`config.mk`:
```
export PLATFORM = asap7
export DESIGN_NAME = mem_port_arbiter
export DESIGN_NICKNAME = d
export VERILOG_FILES = /design/src/rtl/mem_arb_pkg.sv /design/src/rtl/arb_down_counter.sv /design/src/rtl/mem_port_arbiter.sv
export SDC_FILE = /design/constraint.sdc
export NUM_CORES = 1
export LEC_CHECK = 0
export ABC_CLOCK_PERIOD_IN_PS = 222
export BUFFER_PORTS_ARGS = -buffer_cell BUFx2_ASAP7_75t_R
export CAP_MARGIN = 20
export CORE_MARGIN = 3
export CORE_UTILIZATION = 50
export CORNER = BC
export CTS_CLUSTER_DIAMETER = 10
export CTS_CLUSTER_SIZE = 8
export DETAILED_ROUTE_END_ITERATION = 7
export PLACE_DENSITY_LB_ADDON = 0.1
export SLEW_MARGIN = 10
export SYNTH_ARGS = -nofsm -noshare
export SYNTH_HDL_FRONTEND = slang
export SYNTH_SLANG_ARGS = --single-unit
```
`constraint.sdc`:
```
# times in ps, capacitances in fF
create_clock -name clock -period 222 [get_ports clock]
set_input_delay 11.1 -clock clock [delete_from_list [all_inputs] [get_ports clock]]
set_output_delay 11.1 -clock clock [all_outputs]
set_load 2 [all_outputs]
```
`src/rtl/mem_arb_pkg.sv`:
```
// mem_arb_pkg: shared types and constants for the memory port arbiter.
//   arb_state_t   : arbiter FSM state encoding (IDLE, ACCESS, DONE)
//   GNT_IF/GNT_DM : grant identifiers for the fetch and data requesters
//   WORD_W        : width of the external memory data/address word
package mem_arb_pkg;

    localparam int WORD_W = 16;

    typedef enum logic [1:0] {
        IDLE   = 2'd0,
        ACCESS = 2'd1,
        DONE   = 2'd2
    } arb_state_t;

    localparam logic GNT_IF = 1'b0;
    localparam logic GNT_DM = 1'b1;

endpackage

```
`src/rtl/arb_down_counter.sv`:
```
// arb_down_counter: 4-bit loadable down-counter with zero flag.
//   clock    : rising-edge clock
//   rst      : asynchronous active-low reset, clears the count
//   load     : load load_val (has priority over dec)
//   load_val : value to load
//   dec      : decrement by one
//   count    : current count
//   zero     : count == 0
module arb_down_counter (
    input  logic       clock,
    input  logic       rst,
    input  logic       load,
    input  logic [3:0] load_val,
    input  logic       dec,
    output logic [3:0] count,
    output logic       zero
);

    always_ff @(posedge clock or negedge rst) begin
        if (!rst) begin
            count <= 4'd0;
        end else if (load) begin
            count <= load_val;
        end else if (dec) begin
            count <= count - 4'd1;
        end
    end

    assign zero = (count == 4'd0);

endmodule

```
`src/rtl/mem_port_arbiter.sv`:
```
// mem_port_arbiter: shares one 16-bit fixed-latency memory port between
// instruction fetch and data load/store. Data wins by default; a starvation
// counter forces a fetch grant after STARVE_MAX consecutive data grants made
// while fetch was waiting.
//
// Ports:
//   clock, rst                     : clock, async active-low reset
//   if_req/if_addr/if_rdata/if_done: fetch requester
//   dm_req/dm_we/dm_addr/dm_wdata/dm_rdata/dm_done : data requester
//   mem_en/mem_we/mem_addr/mem_wdata/mem_rdata     : external memory port
//   pipe_hold                      : combinational hold to hazard logic
//   perf_hold_cnt, perf_starve_cnt : only with ARB_PERF_CNT_EN defined
//
// Build option ARB_PERF_CNT_EN: adds saturating counters of hold cycles and
// of forced fetch grants.
//
// state  | meaning
// IDLE   | waiting for a request; winner chosen and latched on exit
// ACCESS | memory transaction in flight, lat_cnt counting down
// DONE   | winner's done pulse is high this cycle
module mem_port_arbiter
    import mem_arb_pkg::*;
#(
    parameter int MEM_LAT    = 1,
    parameter int STARVE_MAX = 4
) (
    input  logic              clock,
    input  logic              rst,
    input  logic              if_req,
    input  logic [WORD_W-1:0] if_addr,
    output logic [WORD_W-1:0] if_rdata,
    output logic              if_done,
    input  logic              dm_req,
    input  logic              dm_we,
    input  logic [WORD_W-1:0] dm_addr,
    input  logic [WORD_W-1:0] dm_wdata,
    output logic [WORD_W-1:0] dm_rdata,
    output logic              dm_done,
    output logic              mem_en,
    output logic              mem_we,
    output logic [WORD_W-1:0] mem_addr,
    output logic [WORD_W-1:0] mem_wdata,
    input  logic [WORD_W-1:0] mem_rdata,
    output logic              pipe_hold
`ifdef ARB_PERF_CNT_EN
    ,
    output logic [15:0]       perf_hold_cnt,
    output logic [15:0]       perf_starve_cnt
`endif
);

    localparam logic [3:0] LAT_LOAD   = 4'(MEM_LAT - 1);
    localparam logic [3:0] STARVE_LIM = 4'(STARVE_MAX);

    arb_state_t state_q, state_d;
    logic       gnt_q;
    logic       grant;
    logic       capture;
    logic       force_if;
    logic       win_dm;
    logic [3:0] starve_cnt;
    logic [3:0] lat_cnt;
    logic       lat_zero;

    arb_down_counter u_lat_cnt (
        .clock    (clock),
        .rst      (rst),
        .load     (grant),
        .load_val (LAT_LOAD),
        .dec      ((state_q == ACCESS) && (lat_cnt != 4'd0)),
        .count    (lat_cnt),
        .zero     (lat_zero)
    );

    always_ff @(posedge clock or negedge rst) begin
        if (!rst) begin
            state_q <= IDLE;
        end else begin
            state_q <= state_d;
        end
    end

    always_comb begin
        state_d  = state_q;
        grant    = 1'b0;
        capture  = 1'b0;
        force_if = if_req && (starve_cnt == STARVE_LIM);
        win_dm   = dm_req && !force_if;
        case (state_q)
            IDLE: begin
                if (if_req || dm_req) begin
                    grant   = 1'b1;
                    state_d = ACCESS;
                end
            end
            ACCESS: begin
                if (lat_zero) begin
                    capture = 1'b1;
                    state_d = DONE;
                end
            end
            DONE:    state_d = IDLE;
            default: state_d = IDLE;
        endcase
    end

    always_ff @(posedge clock or negedge rst) begin
        if (!rst) begin
            gnt_q     <= GNT_IF;
            mem_en    <= 1'b0;
            mem_we    <= 1'b0;
            mem_addr  <= '0;
            mem_wdata <= '0;
            if_rdata  <= '0;
            dm_rdata  <= '0;
            if_done   <= 1'b0;
            dm_done   <= 1'b0;
        end else begin
            // mem_en is only ever set by the IDLE->ACCESS transition, so it is
            // high for exactly the first ACCESS cycle.
            mem_en  <= grant;
            if_done <= capture && (gnt_q == GNT_IF);
            dm_done <= capture && (gnt_q == GNT_DM);
            if (grant) begin
                gnt_q     <= win_dm ? GNT_DM : GNT_IF;
                mem_addr  <= win_dm ? dm_addr : if_addr;
                mem_we    <= win_dm && dm_we;
                mem_wdata <= win_dm ? dm_wdata : '0;
            end
            if (capture) begin
                if (gnt_q == GNT_IF) begin
                    if_rdata <= mem_rdata;
                end else if (!mem_we) begin
                    dm_rdata <= mem_rdata;
                end
            end
        end
    end

    always_ff @(posedge clock or negedge rst) begin
        if (!rst) begin
            starve_cnt <= 4'd0;
        end else if (grant) begin
            if (!win_dm) begin
                starve_cnt <= 4'd0;
            end else if (if_req && (starve_cnt != 4'hF)) begin
                starve_cnt <= starve_cnt + 4'd1;
            end
        end
    end

    assign pipe_hold = (if_req & ~if_done) | (dm_req & ~dm_done);

`ifdef ARB_PERF_CNT_EN
    // A forced grant is one where the override actually beat a pending data request.
    always_ff @(posedge clock or negedge rst) begin
        if (!rst) begin
            perf_hold_cnt   <= 16'd0;
            perf_starve_cnt <= 16'd0;
        end else begin
            if (pipe_hold && (perf_hold_cnt != 16'hFFFF)) begin
                perf_hold_cnt <= perf_hold_cnt + 16'd1;
            end
            if (grant && force_if && dm_req && (perf_starve_cnt != 16'hFFFF)) begin
                perf_starve_cnt <= perf_starve_cnt + 16'd1;
            end
        end
    end
`endif

endmodule
```
==> results of run 1 <==
report_power, final:
group | leakage (nW) | internal (mW) | switching (mW)
clock | 0.946 | 0.127 | 0.171
sequential | 8.93 | 0.853 | 0.117
combinational | 27.1 | 0.770 | 0.721
total | 36.9 | 1.75 | 1.01
logic make-up after synthesis:
kind of cell | synth area share (%)
other | 0.0809
and+or+nand+nor | 18.4
xor gates and xnor gates | 0.296
buffers and inverters | 10.6
DFF | 55.4
AOI/OAI and AO/OA | 15.3
synth_stat cells, types with 3 or more instances:
cell and number:
AND2x2 21, AND3x1 20, AO21x1 42, AO21x2 11, AOI21x1 3, BUFx2 8, BUFx3 9, BUFx6f 4
DFFASRHQNx1 79, INVx1 80, NOR2x1 17, OA211x2 17, OR3x1 34, OR4x1 3, OR5x1 3
stage by stage:
step | instances | instance area (µm²) | setup WS, ps | hold WS [ps] | total power, mW
final | 796 | 79.6 | 17.4 | 3.57 | 2.76
after CTS | 783 | 78.6 | 19.4 | 0.00966 | 2.76
after global placement | 648 | 68.5 | 37.4 | 22.5 | 2.29
after global routing | 796 | 79.6 | 11.0 | 0.420 | 2.87
after detailed placement | 648 | 68.5 | 34.4 | 22.0 | 2.30
after floorplan | 450 | 57.5 | 48.2 | -5.80 | 1.93
what timing repair did:
item,CTS,global route
gates resized for setup,0,0
hold buffers,120,13
hold endpoints to repair,87,12
cell type report:
| cell class | instances | area share [%] |
|---|---|---|
| tie cells | 79 | 4.34 |
| flip-flops and latches | 79 | 37.6 |
| well taps | 74 | 2.71 |
| repair buffers | 280 | 26.1 |
| clock buffers | 15 | 1.70 |
| inverters | 81 | 4.49 |
| multi-input cells | 188 | 23.1 |
layer usage:
layer / vias to the layer above / global-route usage [%] / part of all wire, %
M7: - / 0 / 0
M6: 0 / 0 / 0
M5: 0 / 4.61 / 10
M4: 90 / 4.18 / 14
M3: 333 / 12.4 / 45
M2: 2504 / 12.7 / 30
M1: 1812 / - / -
tightest hold or removal path: cells and delay by family:
kind,cells,cell delay (ps)
buffers and inverters,3,36
AOI/OAI and AO/OA,1,17
sequential cells by signal, summed over array words and instances (netlist names), 2 cells and up:
register / count
if_rdata: 16
dm_rdata: 16
u_lat_cnt.count: 4
mem_addr: 16
mem_wdata: 16
starve_cnt: 4
state_q: 2
worst paths after layout:
kind	endpoint	slack (ps)	cells after the start
worst max-delay path	mem_addr[7]$_DFFE_PN0P_	17	6
worst min-delay path	dm_rdata[10]$_DFFE_PN0P_	4	4
worst max register to register	mem_addr[7]$_DFFE_PN0P_	17	6
worst min register to register	u_lat_cnt.count[3]$_DFFE_PN0P_	40	1
max in group asynchronous	if_rdata[14]$_DFFE_PN0P_	183	4
min in group asynchronous	u_lat_cnt.count[2]$_DFFE_PN0P_	7	4
==> flow_metrics.py, run 1 <==
metrics = {
    "floorplan": {
        "die_h_um": 16.4,
        "ios": 138,
        "core_region_area_um2": 104,
        "rows": 37,
        "die-width_um": 16.4,
        "die-area_um2": 269,
        "start_util_pct": 52.2,
    },
    "cts": {
        "cts.clk_slew.worst_paths_ps": 25,
        "clk_path_buf_depth": 2,
        "clock_sinks": 79,
        "tritoncts": "done",
        "htreeDepth": 3,
        "root_buffer": "BUFx2",
        "clk_latency_ps": 47,
        "cts_buffers": 9,
        "postCtsSetupBuffers": 0,
    },
    "critical_path": {
        "cp-start-kind": "register",
        "arrival_ps": 239,
        "cp_top_family": "flip-flops",
        "crit_buf_inv": 2,
        "worstSetupPathType": "reg2reg",
        "slowest_stage": "DFFASRHQNx1",
        "path_max_fanout": 10,
        "end_kind": "register",
        "rr_startpoint": "starve_cnt[0]$_DFFE_PN0P_",
        "worstSetupStartpoint": "starve_cnt[0]$_DFFE_PN0P_",
        "max_stage_delay_ps": 65,
        "cp_cell_sequence": "NAND3x1, OA31x2, BUFx3, OR3x1, OA211x2, BUFx2",
        "cp.required_ps": 256,
    },
    "drt": {
        "firstDrtPassIters": 4,
        "drt_wl_total_um": 1560,
        "viasPerCell": 5.95,
        "num_vias": 4739,
        "ant_nets": 0,
        "route.m4.wl_um": 225,
        "wire_per_inst_um": 1.95,
        "drcViolationCount": 0,
        "drt_iter0_drc": 122,
        "m2_length_um": 471,
        "m3_length_um": 697,
    },
    "final_layout": {
        "layout_common_cells": "BUFx2, INVx1, DFFASRHQNx1, TIEHIx1, AO21x1",
        "area_delta_synth_final_pct": 47.1,
        "seqCellArea_um2": 29.9,
        "final_common_cell": "BUFx2",
        "fillCellCount": 540,
        "drive_gt1_share_pct": 48.5,
        "finish.utilization_pct": 76.8,
        "diodes": 0,
        "fin_nets": 787,
        "multiInputGateArea_um2": 18.3,
    },
    "sta": {
        "rsz0062_at_grt": "false",
        "tns_ps": 0,
        "drv_slew": 0,
        "max_freq_ghz": 4.89,
        "finalClockSkew_ps": 3.51,
        "period_needed_ps": 205,
        "setup_violations": 0,
        "hold_viol_final": 0,
        "fin_crit_sh_pct": 92.2,
        "relSlewSlack_pct": 72.0,
        "worst_pin_slew_ps": 89.6,
    },
    "placement": {
        "hpwl_um": 1120,
        "gp_routability_congestion": 0.541,
        "portBuffers": 137,
    },
    "synth": {
        "yosysUniqueCellTypes": 31,
        "synth_top_area_share_pct": 55.4,
        "synth-seq-cells": 79,
        "synthFlopType": "DFFASRHQNx1",
        "synth.area.top_cells": "DFFASRHQNx1, AO21x1, INVx1, OR3x1, OA211x2",
        "ys_warn_count": 1,
        "synth_top_area_cell": "DFFASRHQNx1",
        "syn_area_um2": 54.1,
        "ys_async_sr_fraction_pct": 100,
        "synth_cells": 372,
        "seq_area_frac_synth_pct": 55.4,
        "avgSynthCellArea_um2": 0.145,
    },
    "run_status": {
        "outcome": "finished clean",
    },
    "grt": {
        "grt_pass1_wl_um": 2320,
        "grt_max_degree": 59,
        "grt_overflow_total": 0,
        "grt_pass1_vias": 4441,
        "track_usage_pct": 6.82,
    },
    "hold_path": {
        "hold_start": "mem_rdata[10]",
        "hp-class": "in2reg",
    },
    "job": {
        "cap_violations": 0,
    },
    "power_and_ir_drop": {
        "ir_drop_v": 0.0143,
        "p_leak_nw": 36.9,
        "power_density_nw_per_um2": 34700,
    },
}
(Power assumes the default switching activity.)
==> inputs of run 2 (changes only) <==
--- a/config.mk
+++ b/config.mk
@@ -8,6 +8,7 @@
 export ABC_CLOCK_PERIOD_IN_PS = 222
 export BUFFER_PORTS_ARGS = -buffer_cell BUFx2_ASAP7_75t_R
 export CAP_MARGIN = 20
+export CORE_ASPECT_RATIO = 1.75
 export CORE_MARGIN = 3
 export CORE_UTILIZATION = 50
 export CORNER = BC
==> flow_metrics.py, run 2 (synthesis gave the netlist of run 1 again) <==
metrics = {
    "sta": {
        "hold_viol_final": 0,
        "drv_slew": 0,
        "fin_crit_sh_pct": 94.4,
        "worst_pin_slew_ps": 93.9,
        "tns_ps": 0,
        "finalClockSkew_ps": 2.84,
        "period_needed_ps": 210,
        "relSlewSlack_pct": 70.7,
        "setup_violations": 0,
        "rsz0062_at_grt": "false",
        "max_freq_ghz": 4.77,
        "finalWorstSetupSlack_ps": 12.3,
    },
    "final_layout": {
        "fin_nets": 776,
        "final_area_um2": 80.0,
        "fillCellCount": 549,
        "drive_gt1_share_pct": 47.8,
        "final_common_cell": "BUFx2",
        "area_delta_synth_final_pct": 48.0,
        "final_cells": 812,
        "layout_common_cells": "BUFx2, INVx1, DFFASRHQNx1, TIEHIx1, AO21x1",
        "diodes": 0,
    },
    "cts": {
        "cts_resized": 0,
        "cts.clk_slew.worst_paths_ps": 19,
        "htreeDepth": 3,
        "clk_path_buf_depth": 2,
        "clock_sinks": 79,
        "root_buffer": "BUFx4",
        "cts_buffers": 9,
        "clk_latency_ps": 47,
        "postCtsSetupBuffers": 0,
        "tritoncts": "done",
    },
    "placement": {
        "dpl_worst_slack_ps": 28.9,
        "placed_area_um2": 69.5,
        "portBuffers": 137,
        "gp_routability_congestion": 0.540,
        "dpl.cell_count": 675,
        "hpwl_um": 1150,
    },
    "critical_path": {
        "max_stage_delay_ps": 56,
        "end_kind": "register",
        "cp.required_ps": 256,
        "path_max_fanout": 16,
        "cp_top_family": "buffers and inverters",
        "worstSetupPathType": "reg2reg",
        "arrival_ps": 244,
        "crit_buf_inv": 3,
        "cp-start-kind": "register",
        "slowest_stage": "DFFASRHQNx1",
        "cp_cell_sequence": "AND2x2, OAI21x1, INVx1, BUFx3, OA211x2, BUFx2",
    },
    "power_and_ir_drop": {
        "power_density_nw_per_um2": 35200,
        "p_leak_nw": 37.1,
        "p_seq_share_pct": 34.4,
        "power.switching_mw": 1.03,
        "ir_drop_v": 0.00843,
        "power_mw": 2.82,
        "pwr-share-comb_pct": 53.0,
        "swShare_pct": 36.5,
        "p_clk_share_pct": 12.6,
        "power.internal_mw": 1.79,
    },
    "run_status": {
        "outcome": "finished clean",
    },
    "grt": {
        "grt_max_degree": 59,
        "grt_pass1_wl_um": 2340,
        "track_usage_pct": 6.67,
        "grt_pass1_vias": 4455,
        "grt_overflow_total": 0,
    },
    "drt": {
        "ant_nets": 0,
        "firstDrtPassIters": 4,
        "drt_wl_total_um": 1550,
        "drcViolationCount": 0,
        "wire_per_inst_um": 1.91,
        "num_vias": 4719,
        "drt_iter0_drc": 89,
        "viasPerCell": 5.81,
    },
    "floorplan": {
        "die_h_um": 19.8,
        "die-area_um2": 274,
        "die-width_um": 13.9,
        "ios": 138,
        "core_region_area_um2": 106,
        "start_util_pct": 51.2,
        "rows": 50,
    },
    "job": {
        "cap_violations": 0,
    },
    "hold_path": {
        "hp-class": "in2reg",
    },
}
-- run 2: metal layers --
| layer | GRT usage [%] | share of wire [%] | wire length, µm |
|---|---|---|---|
| M2 | 11.5 | 30 | 462 |
| M3 | 13.5 | 48 | 752 |
| M4 | 3.95 | 13 | 196 |
| M5 | 3.78 | 9.1 | 141 |
| M6 | 0 | 0 | 0 |
| M7 | 0 | 0 | 0 |
-- run 2: cell type report --
type	instances	area (µm²)	share of cell area (%)
inverter	81	3.57	4.46
clock inverter	4	0.335	0.419
sequential	79	29.9	37.4
timing repair buffer	269	20.1	25.1
multi-input combinational	188	18.3	22.9
tap	100	2.92	3.64
tie	79	3.46	4.32
clock buffer	12	1.40	1.75
-- run 2: worst min-delay path: stages --
cell	delay, ps
BUFx2	11
BUFx2	12
BUFx2	13
AO21x2	17
-- run 2: path summary, 6_finish.rpt --
path	depth (start not counted)	start	slack, ps	to
min in group asynchronous	5	rst	11	dm_rdata[14]$_DFFE_PN0P_
max in group asynchronous	5	rst	170	starve_cnt[2]$_DFFE_PN0P_
min reg2reg	1	u_lat_cnt.count[3]$_DFFE_PN0P_	41	u_lat_cnt.count[3]$_DFFE_PN0P_
max reg2reg	6	state_q[1]$_DFFE_PN0P_	12	mem_addr[6]$_DFFE_PN0P_
min	4	mem_rdata[10]	2	dm_rdata[10]$_DFFE_PN0P_
max	6	state_q[1]$_DFFE_PN0P_	12	mem_addr[6]$_DFFE_PN0P_
-- run 2: power groups by stage --
| stage | Combinational (mW) | Sequential (mW) | Clock (mW) |
|---|---|---|---|
| after floorplan | 0.964 | 0.966 | 0 |
| after global placement | 1.32 | 0.979 | 0 |
| after detailed placement | 1.34 | 0.983 | 0 |
| after CTS | 1.50 | 0.969 | 0.356 |
| after global routing | 1.57 | 0.977 | 0.370 |
| final | 1.49 | 0.967 | 0.355 |
-- run 2: what timing repair did --
item                                    CTS  global route
endpoints found under the hold margin    92             9
endpoints found under the setup margin    0             0
hold buffers                            112             9
-- run 2: per-stage QoR --
stage | hold WS [ps] | util (%)
3_3_place_gp | 27.2 | 65.7
2_1_floorplan | -5.80 | -
4_1_cts | 0.0268 | 75.1
6_report | 1.52 | 75.7
5_1_grt | 0.264 | 75.7
3_5_place_dp | 27.4 | 65.7
==> inputs of run 3 (changes only) <==
--- a/config.mk
+++ b/config.mk
@@ -10,7 +10,7 @@
 export CAP_MARGIN = 20
 export CORE_ASPECT_RATIO = 1.75
 export CORE_MARGIN = 3
-export CORE_UTILIZATION = 50
+export CORE_UTILIZATION = 45
 export CORNER = BC
 export CTS_CLUSTER_DIAMETER = 10
 export CTS_CLUSTER_SIZE = 8
==> flow_metrics.py, run 3 (synthesis gave the netlist of run 1 again) <==
metrics = {
    "critical_path": {
        "regToRegSetupSlack_ps": 15,
        "end_kind": "register",
        "slowest_stage": "DFFASRHQNx1",
        "cp_cell_sequence": "AND2x2, OAI21x1, BUFx3, OR3x1, OA211x2, BUFx2",
        "crit_buf_inv": 2,
        "cp_top_family": "flip-flops",
        "worstSetupPathType": "reg2reg",
        "cp.required_ps": 266,
        "cp-start-kind": "register",
        "max_stage_delay_ps": 55,
        "arrival_ps": 251,
        "path_max_fanout": 37,
    },
    "sta": {
        "worst_pin_slew_ps": 77.3,
        "setup_violations": 0,
        "hold_viol_final": 0,
        "relSlewSlack_pct": 75.8,
        "hold_ws_ps": 1.63,
        "max_freq_ghz": 4.83,
        "finalClockSkew_ps": 2.65,
        "period_needed_ps": 207,
        "fin_crit_sh_pct": 93.2,
        "drv_slew": 0,
        "tns_ps": 0,
        "rsz0062_at_grt": "false",
    },
    "drt": {
        "drt_iter0_drc": 131,
        "num_vias": 4519,
        "drcViolationCount": 0,
        "viasPerCell": 5.61,
        "firstDrtPassIters": 3,
        "wire_per_inst_um": 1.89,
        "ant_nets": 0,
        "drt_wl_total_um": 1520,
    },
    "final_layout": {
        "final_cells": 806,
        "layout_common_cells": "BUFx2, INVx1, DFFASRHQNx1, TIEHIx1, AO21x1",
        "fillCellCount": 657,
        "diodes": 0,
        "finish.utilization_pct": 68.3,
        "final_common_cell": "BUFx2",
        "drive_gt1_share_pct": 47.0,
        "area_delta_synth_final_pct": 46.4,
        "seqCellArea_um2": 29.9,
        "multiInputGateArea_um2": 18.3,
        "fin_nets": 766,
    },
    "cts": {
        "clk_path_buf_depth": 2,
        "root_buffer": "BUFx4",
        "postCtsSetupBuffers": 0,
        "clk_latency_ps": 46,
        "cts_buffers": 9,
        "cts.clk_slew.worst_paths_ps": 18,
        "clock_sinks": 79,
        "htreeDepth": 3,
        "tritoncts": "done",
    },
    "floorplan": {
        "ios": 138,
        "core_region_area_um2": 116,
        "start_util_pct": 46.6,
        "die-width_um": 14.3,
        "die_h_um": 20.5,
        "rows": 52,
        "die-area_um2": 293,
    },
    "grt": {
        "grt_pass1_vias": 4495,
        "grt_max_degree": 39,
        "track_usage_pct": 6.15,
        "grt_pass1_wl_um": 2290,
        "grt_overflow_total": 0,
    },
    "placement": {
        "portBuffers": 137,
        "gp_routability_congestion": 0.528,
        "dpl.cell_count": 679,
        "hpwl_um": 1140,
    },
    "power_and_ir_drop": {
        "power_mw": 2.75,
        "p_seq_share_pct": 35.1,
        "pwr-share-comb_pct": 52.6,
        "power.internal_mw": 1.75,
        "p_leak_nw": 36.3,
        "power_density_nw_per_um2": 34700,
        "swShare_pct": 36.5,
        "ir_drop_v": 0.00659,
        "power.switching_mw": 1.00,
        "p_clk_share_pct": 12.3,
    },
    "job": {
        "cap_violations": 0,
    },
    "run_status": {
        "outcome": "finished clean",
    },
    "hold_path": {
        "hp-class": "in2reg",
    },
}
-- run 3: changes by cell type in the layout (fill, tap and decap cells not counted), sizes merged --
| cell | change |
|---|---|
| INV | -2 |
| BUF | -8 |
-- run 3: worst paths after layout --
| path | to | depth (start not counted) | start |
|---|---|---|---|
| worst min-delay path | if_rdata[7]$_DFFE_PN0P_ | 4 | mem_rdata[7] |
| worst max register to register | mem_addr[12]$_DFFE_PN0P_ | 6 | state_q[1]$_DFFE_PN0P_ |
| max in group asynchronous | dm_done$_DFF_PN0_ | 4 | rst |
| worst max-delay path | mem_addr[12]$_DFFE_PN0P_ | 6 | state_q[1]$_DFFE_PN0P_ |
| min in group asynchronous | dm_rdata[12]$_DFFE_PN0P_ | 4 | rst |
| worst min register to register | u_lat_cnt.count[3]$_DFFE_PN0P_ | 1 | u_lat_cnt.count[3]$_DFFE_PN0P_ |
-- run 3: power groups by stage --
stage / Combinational, mW / Clock [mW] / Sequential, mW
6_report: 1.45 / 0.337 / 0.965
2_1_floorplan: 0.964 / 0 / 0.966
5_1_grt: 1.53 / 0.356 / 0.976
4_1_cts: 1.46 / 0.342 / 0.967
3_5_place_dp: 1.33 / 0 / 0.981
3_3_place_gp: 1.32 / 0 / 0.979
-- run 3: what timing repair did --
action / in CTS / in global routing
hold buffers: 107 / 4
endpoints found under the hold margin: 80 / 4
resized for setup: 0 / 0
-- run 3: cell type report --
cell class,count,area share (%)
clock buffers,14,1.82
inverters,81,4.51
repair buffers,259,24.3
well taps,104,3.83
multi-input cells,188,23.2
flip-flops and latches,79,37.8
clock inverters,2,0.221
tie cells,79,4.36
-- run 3: worst register-to-register path: cells and delay by family, from the launching register on --
family | cells | stage delay [ps]
DFF | 1 | 55
buffers and inverters | 2 | 45
and+or+nand+nor | 2 | 67
AOI/OAI and AO/OA | 2 | 39
-- run 3: metal layers --
| metal | global-route usage, % | vias up | wire [µm] |
|---|---|---|---|
| M1 | - | 1771 | - |
| M2 | 10.1 | 2367 | 450 |
| M3 | 11.9 | 295 | 688 |
| M4 | 4.11 | 86 | 211 |
| M5 | 4.41 | 0 | 172 |
| M6 | 0 | 0 | 0 |
| M7 | 0 | - | 0 |
-- run 3: stage by stage --
| step | setup WS (ps) | instance area, µm² |
|---|---|---|
| 3_3_place_gp | 35.0 | 69.5 |
| 3_5_place_dp | 33.6 | 69.5 |
| 4_1_cts | 23.7 | 78.9 |
| 5_1_grt | 11.9 | 79.2 |
| 6_report | 15.1 | 79.2 |
| 2_1_floorplan | 48.2 | 57.5 |
